### src/rtl/parity_frame_checker_sat_counter.sv
// Saturating up-counter with synchronous clear.
//   clk, rst : clock, synchronous active-high reset
//   inc      : add one unless already all ones
//   clr      : force to zero; wins over inc
//   count    : current value
module sat_counter #(
  parameter int W = 8
) (
  input  logic         clk,
  input  logic         rst,
  input  logic         inc,
  input  logic         clr,
  output logic [W-1:0] count
);

  always_ff @(posedge clk) begin
    if (rst) begin
      count <= '0;
    end else if (clr) begin
      count <= '0;
    end else if (inc && (count != {W{1'b1}})) begin
      count <= count + 1'b1;
    end
  end

endmodule

### config.mk
export PLATFORM = ihp-sg13g2
export DESIGN_NAME = sat_counter
export DESIGN_NICKNAME = d
export VERILOG_FILES = /design/src/rtl/parity_frame_checker_sat_counter.sv
export SDC_FILE = /design/constraint.sdc
export NUM_CORES = 1
export LEC_CHECK = 0
export BUFFER_PORTS_ARGS = -buffer_cell sg13g2_buf_2
export CORE_AREA = 20 20 83 86
export CTS_BUF_LIST = sg13g2_buf_16
export DETAILED_ROUTE_END_ITERATION = 10
export DIE_AREA = 0 0 103 106
export SYNTH_ARGS = -nofsm -noshare
export SYNTH_HDL_FRONTEND = slang
export SYNTH_SLANG_ARGS = --single-unit
### constraint.sdc
create_clock -name clk -period 2 [get_ports clk]
set_clock_uncertainty 0.2 [all_clocks]
set_input_delay 0.1 -clock clk [delete_from_list [all_inputs] [get_ports clk]]
set_output_delay 0.1 -clock clk [all_outputs]
set_load 0.05 [all_outputs]
==> results of run 1 <==
-- Yosys cell counts --
library cell	count	area share
and4_1	3	0.056
nor2_1	2	0.019
nand3_1	4	0.047
a21oi_1	7	0.082
nand2_1	2	0.019
a21oi_2	1	0.019
nor3_1	6	0.070
buf_1	1	0.0094
and2_1	2	0.023
o21ai_1	2	0.023
or2_1	1	0.012
inv_1	1	0.0070
tiehi	1	0.0094
dfrbpq_1	8	0.51
and3_1	4	0.066
buf_8	1	0.031
-- final cells by class --
| cell class | instances | area share |
|---|---|---|
| multi-input combinational | 34 | 0.311 |
| inverter | 1 | 0.00502 |
| clock buffer | 3 | 0.125 |
| tie | 8 | 0.0535 |
| sequential | 8 | 0.361 |
| timing repair buffer | 15 | 0.144 |
-- critical path, stage by stage --
cell and delay (ns):
dlygate4sd3_1 0.36, buf_2 0.08, nor2_1 0.09, dlygate4sd3_1 0.39, o21ai_1 0.05, a21oi_1 0.07
-- cells in the final DEF (no fill, tap or decap), drive strengths merged --
| master | count |
|---|---|
| a21oi | 8 |
| and2 | 2 |
| and3 | 4 |
| and4 | 3 |
| buf | 15 |
| dfrbpq | 8 |
| dlygate4sd3 | 3 |
| inv | 1 |
| nand2 | 2 |
| nand3 | 4 |
| nor2 | 2 |
| nor3 | 6 |
| o21ai | 2 |
| or2 | 1 |
| tiehi | 8 |
-- report_power, final --
group | internal, uW | switching, uW | total, uW
logic | 6.29 | 7.69 | 14.0
registers | 219 | 0.828 | 219
clock network | 218 | 55.4 | 273
total | 443 | 64.0 | 507
-- routing by layer --
metal	share of wire	global-route usage
Metal2	0.57	0.0570
Metal3	0.43	0.0313
Metal4	0	0
Metal5	0	0
-- logic make-up (layout without fill, tap and decap cells) --
logic type      after synthesis  after routing  synth area share
other cells                   1              8           0.00939
compound gates               10             10             0.124
flops                         8              8             0.507
simple gates                 24             24             0.312
buf+inv                       3             19            0.0469
-- stage by stage --
stage	hold WS (ns)	util	worst slack [ns]	cell area, um^2	cells
6_report	0.00802	0.288	0.662	1090	69
5_1_grt	0.0175	0.288	0.589	1090	69
4_1_cts	0.00134	0.288	0.655	1090	69
3_5_place_dp	0.117	0.238	0.968	900	63
3_3_place_gp	0.116	0.238	0.979	900	63
2_1_floorplan	0.0239	-	0.885	824	53
-- worst max-delay path by stage --
| stage | slack [ns] | depth (start not counted) | end | from |
|---|---|---|---|---|
| after floorplan | 0.88 | 3 | count[6] | count[2] |
| after global placement | 0.98 | 4 | count[6] | count[1] |
| after detailed placement | 0.97 | 4 | count[6] | count[1] |
| after CTS | 0.66 | 6 | count[2] | rst |
| after global routing | 0.59 | 6 | count[2] | rst |
| final | 0.66 | 6 | count[2] | rst |
-- repair_timing --
| item | 4_1_cts | 5_1_grt |
|---|---|---|
| setup buffers | 0 | 0 |
| hold buffers | 3 | 0 |
| endpoints found under the hold margin | 2 | 0 |
| resized for setup | 0 | 0 |
==> results.cfg, run 1 <==
[drt]
wl_per_cell_um = 20.7
drtIter0Drc = 15
via_per_inst = 5.42
wl_metal4_um = 0
dr_wl_metal3_um = 613
drt-total-wl_mm = 1.43
dr.pass1.iters = 2
detail-route-antenna-nets = 0
drt-metal2-wl_um = 814
drc = 0
route.vias.total = 374

[clock_tree]
clk_path_buf_depth = 2
cts_num_sinks = 8
clk_latency_ns = 0.12
cts_tree = done
h-tree-depth = 1
clkSlewWorstSetupHoldPaths_ns = 0.02
cts_made_buffers = 3
root_buffer = buf_16

[grt]
grt_max_degree = 9
track_usage = 0.0211
antenna_found_initial = 0
grt_pass1_vias = 379
grt_pass1_wl_mm = 2.30
gr-total-overflow = 0

[yosys]
yosysSeqAreaShare = 0.507
yosys_warnings = 1
syn-cell-area_um2 = 773
ys_ff_latch = 8
avgSynthCellArea_um2 = 16.8
yosys.cell_types.count = 16
netlist_instances = 46

[placement]
dp_hpwl_mm = 1.13
gp_congestion = 0.488
io_buffer_count = 11

[timing]
worst_pin_slew_ns = 0.143
finalSetupTns_ns = 0
fanout_violations = 0
min_period_over_period = 0.669
rsz0062_at_grt = false
slew_headroom = 0.943
fmax_mhz = 748
fin_crit_ns = 1.34
drv_slew = 0
setup_viol = 0
hold_viol_final = 0

[floorplan]
die_h_um = 106
dieWidth_um = 103
num_io_pins = 12
initial_utilization = 0.205
die_area_um2 = 10900
core_area_um2 = 3770
nWellTaps = 0
rows = 16

[run]
cap_viol_max_count = 0

[finish]
fin_nets = 75
reg.largest.list = count: 8 flops
antenna_cells_inserted = 0
multiInputGateArea_um2 = 337
largest_register_ffs = 8
regArea_um2 = 392
fillers = 260
largest-register = count
drive_above_1_share = 0.217
area_delta_synth_final_pct = 40.4

[power]
power.total_uw = 507
power_leakage_uw = 0.174
ir_worst_vdd_v = 0.00174
powerDensity_nw_per_um2 = 467

[setup_path]
r2r_cells = 4
required_ns = 1.79
timing.rr.end = count[6]
crit_arrival_ns = 1.13
startpoint_type = primary input
critPathKind = primary input to flop
r2r_slack_ns = 0.95
crit_fanout = 2
worstSetupEndpointType = flop
r2r_start = count[1]

[hold_path]
hp-class = primary input to flop
hold_depth = 3
hp-start = inc
hold_end = count[0]

[run_status]
status = completed
Note: power is estimated with default switching activity, not from simulation.
==> run 2: changes to the inputs <==
clock period = 1.2 ns   (was 2 ns; I/O delays follow)
==> run 2 against run 1 <==
Worst setup slack worse by 0.60 ns. Sequential power is 67% higher. First-iteration DRC count is 80% higher. Combinational power is 66% higher. Flip-flop and latch count stayed put. Largest cell class unchanged.
==> results.cfg, run 2 (synthesis results as in run 1) <==
[floorplan]
die_area_um2 = 10900
dieWidth_um = 103
core_area_um2 = 3770
initial_utilization = 0.205
num_io_pins = 12
rows = 16
nWellTaps = 0
die_h_um = 106

[finish]
final_cell_mix = 12 x buf_2, 8 x dfrbpq_1, 8 x tiehi
area_delta_synth_final_pct = 43.4
fillers = 259
fin_nets = 77
largest-register = count
layout.cells.most_common = buf_2
drive_above_1_share = 0.254
reg.largest.list = count: 8 flops
antenna_cells_inserted = 0
finalInstanceArea_um2 = 1110
largest_register_ffs = 8
post-route-util = 0.294

[drt]
wl_per_cell_um = 19.7
drt-total-wl_mm = 1.40
detail-route-antenna-nets = 0
dr.pass1.iters = 2
via_per_inst = 5.42
route.vias.total = 385
drtIter0Drc = 27
drc = 0

[timing]
rsz0062_at_grt = false
finalSetupTns_ns = 0
setup_viol = 0
hold_viol_final = 0
min_period_over_period = 0.945
drv_slew = 0
slew_headroom = 0.946
fin_crit_ns = 1.13
whs_ns = 0.124
fanout_violations = 0
worst_pin_slew_ns = 0.135
fmax_mhz = 881

[setup_path]
crit_arrival_ns = 0.92
startpoint_type = primary input
crit_fanout = 4
r2r_start = count[2]
r2r_slack_ns = 0.20
path_cells = dlygate4sd3_1 > buf_2 > and3_2 > buf_2 > a21oi_1 > nor3_2
cp_num_buf_inv = 3
required_ns = 0.99
worstSetupEndpointType = flop
cpMaxStageDelayCell = dlygate4sd3_1
r2r_cells = 3
endpoint = count[3]
timing.rr.end = count[6]
crit_top_cell = buf_2
max_stage_delay_ns = 0.34
path_depth = 6
path_delay_family = buffers and inverters
critPathKind = primary input to flop
startpoint = inc

[placement]
dp_hpwl_mm = 1.10
dpl_cell_area_um2 = 900
gp_congestion = 0.488
io_buffer_count = 11

[clock_tree]
cts_num_sinks = 8
cts_made_buffers = 3
clkSlewWorstSetupHoldPaths_ns = 0.02
cts_tree = done
clk_latency_ns = 0.12
h-tree-depth = 1
clk_path_buf_depth = 2
root_buffer = buf_16

[hold_path]
hp-class = flop to flop

[power]
ir_worst_vdd_v = 0.00817
powerDensity_nw_per_um2 = 758
power_leakage_uw = 0.172
power.total_uw = 840

[grt]
grt_max_degree = 9
gr-total-overflow = 0
grt_pass1_vias = 386
grt_pass1_wl_mm = 2.25
antenna_found_initial = 0
track_usage = 0.0202

[run]
cap_viol_max_count = 0

[run_status]
status = completed
[run 2: metal layers]
metal,wire [um],track usage
Metal3,626,0.0329
Metal5,0,0
Metal2,775,0.0506
Metal4,0,0
[run 2: power by group]
group	total, uW	switching, uW	internal (uW)
clock	451	88.4	363
combinational	23.3	12.8	10.5
sequential	366	1.40	364
[run 2: worst register-to-register path, stage by stage, from the launching register on]
cell and delay (ns):
dfrbpq_1 0.24, and4_1 0.23, and4_1 0.18, nor3_1 0.04
[run 2: how the worst min path moves through the flow]
stage,to,slack [ns],startpoint,cells after the start
after floorplan,count[0],-0.02,clr,3
after CTS,count[5],0.13,count[5],2
after global routing,count[5],0.14,count[5],2
after detailed placement,count[2],0.08,clr,4
final,count[5],0.12,count[5],2
after global placement,count[0],0.08,clr,4
[run 2: final cells by class]
cell class | count | area [um^2] | share of cell area
Multi-Input combinational cell | 34 | 345 | 0.311
Inverter | 1 | 5.44 | 0.00491
Tie cell | 8 | 58.1 | 0.0524
Sequential cell | 8 | 392 | 0.354
Clock buffer | 3 | 136 | 0.123
Timing Repair Buffer | 17 | 172 | 0.155
[run 2: through the flow]
step	std cells	setup WS [ns]
5_1_grt	71	0.0117
4_1_cts	69	0.0182
6_report	71	0.0655
3_5_place_dp	63	0.175
2_1_floorplan	53	0.0847
3_3_place_gp	63	0.187
[run 2: timing repair]
item	CTS	global route
resized for setup	0	3
setup buffers	0	2
setup endpoints to repair	0	3
endpoints found under the hold margin	2	0
hold buffers	3	0
